**src/rtl/restoring_divider_ctrl.sv**
```systemverilog
// Sequential unsigned restoring divider: one shift plus one ripple-borrow trial subtraction per clock.
// Optional build macro DIVZERO_ERR_EN: divide-by-zero short-circuits to DONE and raises err.
module restoring_divider_ctrl #(
   parameter int WIDTH = 4
) (
   input  logic             clk,
   input  logic             rst,
   input  logic             start,
   input  logic [WIDTH-1:0] dividend,
   input  logic [WIDTH-1:0] divisor,
   output logic             busy,
   output logic             done,
   output logic [WIDTH-1:0] q,
   output logic [WIDTH-1:0] r,
   output logic             err
);

   localparam int CW = $clog2(WIDTH + 1);
   localparam logic [CW-1:0] LAST_STEP = CW'(WIDTH - 1);

   typedef enum logic [1:0] {IDLE, RUN, DONE} state_t;

   state_t           state;
   logic [WIDTH:0]   rem_reg;
   logic [WIDTH-1:0] quo_reg;
   logic [WIDTH-1:0] div_reg;
   logic [CW-1:0]    cnt_reg;

   // Shifted partial remainder and the WIDTH+1-bit ripple-borrow trial subtraction.
   logic [WIDTH:0]   shifted;
   logic [WIDTH:0]   sub_b;
   logic [WIDTH:0]   trial;
   logic [WIDTH+1:0] borrow;
   logic [WIDTH:0]   rem_next;
   logic [WIDTH-1:0] quo_next;

   assign shifted   = {rem_reg[WIDTH-1:0], quo_reg[WIDTH-1]};
   assign sub_b     = {1'b0, div_reg};
   assign borrow[0] = 1'b0;

   generate
      for (genvar gi = 0; gi <= WIDTH; gi++) begin : g_borrow
         assign trial[gi]      = shifted[gi] ^ sub_b[gi] ^ borrow[gi];
         assign borrow[gi + 1] = (~shifted[gi] & sub_b[gi]) |
                                 (~(shifted[gi] ^ sub_b[gi]) & borrow[gi]);
      end
   endgenerate

   assign rem_next = borrow[WIDTH+1] ? shifted : trial;
   assign quo_next = {quo_reg[WIDTH-2:0], ~borrow[WIDTH+1]};

`ifdef DIVZERO_ERR_EN
   logic divz_reg;
`else
   assign err = 1'b0;
`endif

   always_ff @(posedge clk or posedge rst) begin
      if (rst) begin
         state   <= IDLE;
         busy    <= 1'b0;
         done    <= 1'b0;
         q       <= '0;
         r       <= '0;
         rem_reg <= '0;
         quo_reg <= '0;
         div_reg <= '0;
         cnt_reg <= '0;
`ifdef DIVZERO_ERR_EN
         err      <= 1'b0;
         divz_reg <= 1'b0;
`endif
      end else begin
         done <= 1'b0;
         case (state)
            IDLE, DONE: begin
               if (start) begin
                  rem_reg <= '0;
                  quo_reg <= dividend;
                  div_reg <= divisor;
                  cnt_reg <= '0;
                  busy    <= 1'b1;
                  state   <= RUN;
`ifdef DIVZERO_ERR_EN
                  divz_reg <= (divisor == '0);
                  if (divisor != '0) err <= 1'b0;
`endif
               end else begin
                  state <= IDLE;
               end
            end
            RUN: begin
`ifdef DIVZERO_ERR_EN
               // Zero divisor: dividend is still untouched in quo_reg, report it directly.
               if (divz_reg) begin
                  q        <= '1;
                  r        <= quo_reg;
                  err      <= 1'b1;
                  divz_reg <= 1'b0;
                  busy     <= 1'b0;
                  done     <= 1'b1;
                  state    <= DONE;
               end else
`endif
               begin
                  rem_reg <= rem_next;
                  quo_reg <= quo_next;
                  cnt_reg <= cnt_reg + 1'b1;
                  if (cnt_reg == LAST_STEP) begin
                     q     <= quo_next;
                     r     <= rem_next[WIDTH-1:0];
                     busy  <= 1'b0;
                     done  <= 1'b1;
                     state <= DONE;
                  end
               end
            end
            default: state <= IDLE;
         endcase
      end
   end

endmodule

```
**config.mk**
```make
export PLATFORM = ihp-sg13g2
export DESIGN_NAME = restoring_divider_ctrl
export DESIGN_NICKNAME = d
export VERILOG_FILES = /design/src/rtl/restoring_divider_ctrl.sv
export SDC_FILE = /design/constraint.sdc
export NUM_CORES = 1
export LEC_CHECK = 0
export ABC_AREA = 1
export BUFFER_PORTS_ARGS = -buffer_cell sg13g2_buf_2
export CORE_MARGIN = 20
export CORE_UTILIZATION = 45
export CTS_CLUSTER_DIAMETER = 60
export CTS_CLUSTER_SIZE = 7
export DETAILED_ROUTE_END_ITERATION = 10
export PLACE_DENSITY = 0.74
export SKIP_CTS_REPAIR_TIMING = 1
export SLEW_MARGIN = 15
export SYNTH_ARGS = -nofsm -noshare
export SYNTH_HDL_FRONTEND = slang
export SYNTH_SLANG_ARGS = --single-unit
```
**constraint.sdc**
```tcl
create_clock -name clk -period 1.4 [get_ports clk]
set_clock_uncertainty 0.1 [all_clocks]
set_input_delay 0.21 -clock clk [delete_from_list [all_inputs] [get_ports clk]]
set_output_delay 0.21 -clock clk [all_outputs]
set_load 0.02 [all_outputs]
```
======== Word level (Yosys, flattened, before mapping) ========
Cells that the tools add are included.
Widths: inputs -> output; s select.
word-level totals
  flip-flop bits (word level) ............. 27
  input bits .............................. 11
  output and inout bits ................... 11
  word-level logic and storage cells ...... 64
cells by class
  add/sub/neg operators ................... 1
  equality and inequality tests ........... 5
  mux-type cells .......................... 15
  bitwise gates (word level) .............. 27
  reduce and logical (&&, ||, !) cells .... 7
operator list
  kind                 count
  $pmux 4 s2           2
  $mux 4               3
  $not 1->1            9
  $and 1x1->1          8
  $xor 1x1->1          7
  $pmux 3 s2           1
  $reduce_and 2->1     3
  $mux 1               5
  $ne 2x2->1 const B   2
  $pmux 2 s2           1
  $add 3x1->3 const B  1
  $eq 3x2->1 const B   1
  $mux 3               1
  $or 1x1->1           3
  $reduce_and 3->1     1
  $eq 2x1->1 const B   1
  $eq 2x2->1 const B   1
  $logic_not 2->1      1
  $mux 2               1
  $pmux 1 s2           1
  $reduce_bool 2->1    1
  $reduce_or 2->1      1

======== Longest topological paths before layout ========
Gate-level depths: netlist of run 1.
  depth after elaboration ................. 11
  gate-level depth with buffers ........... 12
  depth with buffers taken out ............ 12

======== Least setup slack after synthesis of run 1 ========
Ideal clock, no wire load.
  path type ............................... reg2reg
  start point ............................. register quo_reg[3]
  end point ............................... register rem_reg[1]
  setup time .............................. 0.129 ns
  arrival time ............................ 0.862 ns
  required time ........................... 1.171 ns
  slack ................................... 0.310 ns
  cell stages (with the launch flop) ...... 12
  buffers on the path ..................... 0
  period minus slack after synthesis ...... 1.090 ns
  cell sequence ........................... dfrbpq_1 > inv_4 > nand2_2 > o21ai_1 > nand2_1 > nand2_2 > nand2_1 > nand2_2 > nand2_2 > nand2_1 > nand3_1 > o21ai_1
on the way
  longest elaborated chain between the ends .. 11
  elaborated cells on any way between the ends .. 12
  those cells by class .................... mux: 2; bitwise: 10
RTL lines
  what                    line  RTL
  from (decl)             25    logic [WIDTH-1:0] quo_reg;
  from (signal assigned)  79    quo_reg <= dividend;
  from (signal assigned)  107   quo_reg <= quo_next;
  $not 1->1 (*)           44    assign borrow[gi + 1] = (~shifted[gi] & sub_b[gi]) |
  $and 1x1->1 (*)         44
  $and 1x1->1             45    (~(shifted[gi] ^ sub_b[gi]) & borrow[gi]);
  $or 1x1->1              44
  $and 1x1->1             45
  $or 1x1->1              44
  $and 1x1->1             45
  $or 1x1->1              44
  $and 1x1->1             45
  $mux 4 (*)              49    assign rem_next = borrow[WIDTH+1] ? shifted : trial;
  $pmux 4 s2 (*)          75    case (state)
  to (signal assigned)    106   rem_reg <= rem_next;
  to (decl)               24    logic [WIDTH:0] rem_reg;
Mark *: on every way between the ends. The rest lies on a longest branch, timed or not.
A chain may end at the register's enable or synchronous reset.

======== Worst setup path in the final report of run 1 ========
  start point ............................. register div_reg[0]
  end point ............................... register rem_reg[2]
on the way
  longest elaborated chain between the ends .. 10
  elaborated cells on any way between the ends .. 11
  those cells by class .................... mux: 2; bitwise: 9
RTL lines
  what                    line  RTL
  from (decl)             26    logic [WIDTH-1:0] div_reg;
  from (signal assigned)  80    div_reg <= divisor;
  $and 1x1->1 (*)         44
  $and 1x1->1 (*)         45
  $or 1x1->1 (*)          44
  $and 1x1->1             45
  $or 1x1->1              44
  $and 1x1->1             45
  $or 1x1->1              44
  $and 1x1->1             45
  $mux 4 (*)              49
  $pmux 4 s2 (*)          75
Marked as above.

==> summary.md, run 1 <==
| Metric | Value |
|---|---|
| Mapped Cells | `130` |
| Count of different cell masters after synthesis | `20` |
| Clock sink count | `27` |
| Synth cell count leaders | `27 x dfrbpq_1, 21 x nand2_1, 16 x o21ai_1, 15 x inv_1` |
| DR WL/cell | `23.33 um` |
| Ys flop type | `dfrbpq_1` |
| DRC | `0` |
| Initial core utilization | `47.20%` |
| Routed Antenna Nets | `0` |
| CTS clk-pin slew, worst paths | `50 ps` |
| Crit-path max FO | `6` |
| Global-route wire length before repair | `around 6000 um` |
| RSZ-0062 raised after global routing | `no` |
| Area after DPL | `2480 um^2` |
| Crit path DAT | `1220 ps` |
| Fmax | `794.1 MHz` |
| TAP cells | `0` |
| Share of cells above drive strength 1 | `24.69%` |
| HPWL after DPL | `slightly below 3000 um` |
| # H-tree levels | `2` |
| Synth area leader | `dfrbpq_1` |
| Clock latency on the worst-skew pair | `200 ps` |
| Vias per cell | `5.796` |
| Layout Nets | `174` |
| CTS root buf | `buf_4` |
| Rows | `18` |
| Worst Hold Class | `primary input to flop` |
| Syn_area_per_cell | `17.43 um^2` |
| GRT Overall Usage | `4.624%` |
| Ys Warns | `1` |
| Grt total ovfl | `0` |
| Final Instance Area | `roughly 2600 um^2` |
| Slew @ Worst Pin | `about 220 ps` |
| Max IR drop VDD | `10.58 mV` |
| RePlAce Congestion | `~0.52` |
| Ports | `22` |
| Largest net degree at the start of global routing | `9` |
| Status | `finished clean` |
| Fin. Hold Viols | `0` |
| Relative slew slack | `between 90% and 100%` |
| Leakage power | `153.6 nW` |
| Setup violators final | `0` |
| Synth area leaders | `dfrbpq_1 58%, nand2_1 6.7%, o21ai_1 6.4%, nand2_2 4.3%, mux2_1 4.0%` |
| Final wirelength | `approximately 3800 um` |
| IO buf count | `20` |
| Via Count | `939` |
| Crit share post-route | `between 80 and 90%` |
| Diode count | `0` |
| Final WS setup | `about 140 ps` |
| CP required | `1360 ps` |
| Period minus WS final | `1259 ps` |
| Final Util | `53.29%` |
| Die H | `111.0 um` |
| Setup WS pre-CTS | `approximately 180 ps` |
| Pins Over Slew Limit | `0` |
| Synthesized area | `2266 um^2` |
| WS Path Type | `flop to flop` |
| Syn nets | `141` |
| Max-Cap Viols | `0` |
| Seq cells post-synth | `27` |
| Max-fanout violation count | `0` |
| Setup TNS | `0 ps` |
| TritonCTS clock tree | `built` |
| Critical Path Sink Type | `flop` |
| Max clock buf depth | `2` |
| Die width | `111.0 um` |
| Total power | `3.146 mW` |
| Drt first pass iters | `4` |
| Core Region | `4801 um^2` |
| Startpoint type of the worst setup path | `flop` |
| Sequential area share after synthesis | `58.37%` |
| Num CTS Buffers | `5` |
| Initial antenna violation count | `0` |
| Initial DRC Count | `57` |
| Count leader, synth | `dfrbpq_1` |
| Post-synth top area share | `58.37%` |
| Die area | `approximately 12000 um^2` |
| Pwr dens | `1230 nW/um^2` |
| Vias in the first global route | `1030` |
| Fill count | `271` |
| Area Overhead vs Synth | `12.89%` |
==> through the flow <==
stage / hold slack (ps) / instances
final: 100.8 / 162
after global routing: 88.29 / 162
after CTS: 95.57 / 162
after detailed placement: 187.6 / 156
after global placement: 181.4 / 156
after floorplan: 175.9 / 130
==> per-layer routing <==
metal	vias up	track usage (%)	routed length, um
Metal4	0	0	41
Metal5	-	0	0
Metal1	506	-	-
Metal3	4	7.859	1800
Metal2	429	11.03	1938
==> worst max-delay path: stages, from the launching register on <==
cell	delay, ps
dfrbpq_1	230
nand2_2	80
o21ai_1	140
nand2_1	80
nand2_2	40
nand2_1	80
nand2_2	50
nand2_2	100
nand2_1	80
nand3_1	90
o21ai_1	50
==> final timing paths <==
kind,startpoint,endpoint,slack [ps],cells after the start
max in group asynchronous,rst,cnt_reg[1]$_DFFE_PP0P_,760,3
max reg2reg,div_reg[0]$_DFFE_PP0P_,rem_reg[2]$_DFFE_PP0P_,140,10
min reg2reg,r[3]$_DFFE_PP0P_,r[3]$_DFFE_PP0P_,200,2
max,div_reg[0]$_DFFE_PP0P_,rem_reg[2]$_DFFE_PP0P_,140,10
min in group asynchronous,rst,rem_reg[2]$_DFFE_PP0P_,300,3
min,divisor[2],div_reg[2]$_DFFE_PP0P_,100,2
==> report_power, final <==
| group | total (mW) | switching, mW | internal, mW |
|---|---|---|---|
| clock | 0.290 | 0.155 | 0.134 |
| sequential | 1.69 | 0.132 | 1.56 |
| combinational | 1.16 | 0.706 | 0.457 |
| total | 3.15 | 0.994 | 2.15 |
==> cells by family after synthesis <==
kind of cell	after synthesis	synth area share, %
muxes	5	4.003
buffers and inverters	22	6.806
DFF	27	58.37
xor gates and xnor gates	5	3.203
other	1	0.3203
AOI/OAI and AO/OA	24	10.08
and+or+nand+nor	46	17.21
==> cells in the final DEF, fill, tap and decap left out <==
cell type,n
nor2b_1,1
dfrbpq_1,27
a21oi_1,3
a21o_1,1
xnor2_1,3
nand2_1,21
mux2_1,5
a22oi_1,4
inv_4,2
nand3_1,9
xor2_1,2
buf_4,5
buf_2,22
and3_1,1
inv_2,2
nor2_1,5
o21ai_1,16
tielo,1
inv_1,16
nand2_2,9
buf_1,7
==> area by class of cell <==
| cell class | instances | area (um^2) | area share [%] |
|---|---|---|---|
| repair buffers | 29 | 250.4 | 9.787 |
| multi-input cells | 80 | 782.0 | 30.57 |
| inverters | 19 | 117.9 | 4.610 |
| clock inverters | 1 | 5.443 | 0.2128 |
| clock buffers | 5 | 72.58 | 2.837 |
| flip-flops and latches | 27 | 1323 | 51.70 |
| tie cells | 1 | 7.258 | 0.2837 |
Note: power is estimated with default switching activity, not from simulation.
==> inputs of run 2 (changes only) <==
--- a/config.mk
+++ b/config.mk
@@ -6,9 +6,11 @@
 export NUM_CORES = 1
 export LEC_CHECK = 0
 export ABC_AREA = 1
+export ABC_CLOCK_PERIOD_IN_PS = 1400
 export BUFFER_PORTS_ARGS = -buffer_cell sg13g2_buf_2
 export CORE_MARGIN = 20
 export CORE_UTILIZATION = 45
+export CTS_BUF_LIST = sg13g2_buf_16
 export CTS_CLUSTER_DIAMETER = 60
 export CTS_CLUSTER_SIZE = 7
 export DETAILED_ROUTE_END_ITERATION = 10
==> run 2 against run 1 <==
Wire length shrank 0.61%. Combinational power about the same. Final cell count is the same. Largest cell class unchanged. Clock power rose to 2.5 times the previous value. Count of clock-buffer cells in the layout is the same. Largest power group unchanged. Critical endpoint unchanged. Sequential power hardly changed. Worst hold slack improved by 68 ps. Critical path depth unchanged. First-iteration DRC count increased by 1.8%. Non-clock buffer count is the same. Maximum frequency rose by 0.95%.
==> summary.md, run 2 (synthesis gave the netlist of run 1 again) <==
| Metric | Value |
|---|---|
| WS Path Type | `flop to flop` |
| DRC | `0` |
| Reg2Reg Depth | `10` |
| TAP cells | `0` |
| Startpoint type of the worst setup path | `flop` |
| Pins Over Slew Limit | `0` |
| Via Count | `945` |
| Rows | `18` |
| Global-route wire length before repair | `6156 um` |
| Area Overhead vs Synth | `19.70%` |
| DR WL/cell | `23.19 um` |
| GRT Overall Usage | `4.615%` |
| Max clock buf depth | `2` |
| Routed Antenna Nets | `0` |
| Worst Setup SP | `div_reg[0]$_DFFE_PP0P_` |
| Slew @ Worst Pin | `222.9 ps` |
| Final wirelength | `3757 um` |
| Grt total ovfl | `0` |
| Final Util | `56.50%` |
| Pwr dens | `~1300 nW/um^2` |
| RePlAce Congestion | `a little over 0.5` |
| Vias per cell | `5.833` |
| Most frequent cells in the layout | `27 x dfrbpq_1, 22 x buf_2, 21 x nand2_1` |
| Drt first pass iters | `4` |
| Clock sink count | `27` |
| Critical R2R Launch | `div_reg[0]$_DFFE_PP0P_` |
| IO buf count | `20` |
| Share of cells above drive strength 1 | `24.69%` |
| Fin. Hold Viols | `0` |
| Crit share post-route | `89.10%` |
| Sw Ratio | `between 20% and 30%` |
| Initial DRC Count | `58` |
| R2R Path End | `rem_reg[2]$_DFFE_PP0P_` |
| Hold WS | `169.0 ps` |
| Commonest non-fill, non-tap cell in the layout | `dfrbpq_1` |
| Ports | `22` |
| Clock power share | `20.4%` |
| Fmax | `801.7 MHz` |
| Internal power | `2.547 mW` |
| CTS root buf | `buf_16` |
| Diode count | `0` |
| Die H | `roughly 110 um` |
| RSZ-0062 raised after global routing | `no` |
| Clock latency on the worst-skew pair | `130 ps` |
| Initial core utilization | `47.20%` |
| Combinational power share | `32.3%` |
| CP required | `1300 ps` |
| Largest net degree at the start of global routing | `9` |
| Initial antenna violation count | `0` |
| Critical Path Sink Type | `flop` |
| CTS clk-pin slew, worst paths | `about 20 ps` |
| Die width | `111.0 um` |
| Relative slew slack | `between 90 and 100%` |
| Worst Hold Class | `primary input to flop` |
| Num CTS Buffers | `5` |
| Layout Nets | `174` |
| Net switching power | `between 1 and 1.5 mW` |
| Setup TNS | `0 ps` |
| Setup violators final | `0` |
| Crit path DAT | `around 1200 ps` |
| Max-fanout violation count | `0` |
| Reg2Reg Setup Slack | `150 ps` |
| Sequential Power Share | `47.3%` |
| Max IR drop VDD | `14.18 mV` |
| Critical path capture point | `rem_reg[2]$_DFFE_PP0P_` |
| Max-Cap Viols | `0` |
| Period minus WS final | `1247 ps` |
| TritonCTS clock tree | `built` |
| # H-tree levels | `2` |
| Status | `finished clean` |
| Leakage power | `149.4 nW` |
| Die area | `~12000 um^2` |
| Core Region | `around 4800 um^2` |
| Vias in the first global route | `~1000` |
| HPWL after DPL | `a little under 3000 um` |
| Crit-path max FO | `6` |
## run 2: cell count changes in the layout (fill, tap and decap cells not counted)
cell,delta
buf_16,+5
buf_4,-5
## run 2: power by group through the flow
stage | clock network (mW) | registers, mW | logic [mW]
4_1_cts | 0.744 | 1.70 | 1.17
6_report | 0.732 | 1.70 | 1.16
3_3_place_gp | 0 | 1.70 | 1.13
2_1_floorplan | 0 | 1.75 | 0.810
3_5_place_dp | 0 | 1.71 | 1.16
5_1_grt | 0.773 | 1.73 | 1.30
## run 2: stage by stage
step | total power [mW] | worst slack (ps) | area (um^2) | instances
6_report | 3.593 | 152.6 | 2713 | 162
5_1_grt | 3.802 | 43.90 | 2713 | 162
4_1_cts | 3.615 | 157.4 | 2713 | 162
3_5_place_dp | 2.864 | 176.3 | 2480 | 156
3_3_place_gp | 2.828 | 216.7 | 2480 | 156
2_1_floorplan | 2.556 | 309.8 | 2266 | 130
## run 2: layer usage
| layer | wire [um] | track usage, % | part of all wire [%] |
|---|---|---|---|
| Metal3 | 1804 | 7.830 | 48 |
| Metal4 | 55 | 0 | 1.5 |
| Metal2 | 1897 | 11.03 | 50 |
| Metal5 | 0 | 0 | 0 |
## run 2: how the worst min path moves through the flow
stage	endpoint	slack (ps)	startpoint	depth (start not counted)
global placement	q[3]$_DFFE_PP0P_	180	q[3]$_DFFE_PP0P_	2
global route	div_reg[2]$_DFFE_PP0P_	170	divisor[2]	2
finish	div_reg[2]$_DFFE_PP0P_	170	divisor[2]	2
CTS	div_reg[2]$_DFFE_PP0P_	160	divisor[2]	2
floorplan	cnt_reg[1]$_DFFE_PP0P_	180	cnt_reg[1]$_DFFE_PP0P_	2
detailed placement	q[0]$_DFFE_PP0P_	190	q[0]$_DFFE_PP0P_	2
## run 2: area by class of cell
class	count	area, um^2
Sequential cell	27	1323
Clock buffer	5	226.8
Clock inverter	1	5.443
Timing Repair Buffer	29	250.4
Inverter	19	117.9
Fill cell	259	2088
Multi-Input combinational cell	80	782.0
Tie cell	1	7.258
## run 2: worst max-delay path, stage by stage, from the launching register on
cell	delay, ps
dfrbpq_1	220
nand2_2	80
o21ai_1	140
nand2_1	90
nand2_2	50
nand2_1	70
nand2_2	40
nand2_2	100
nand2_1	80
nand3_1	90
o21ai_1	50
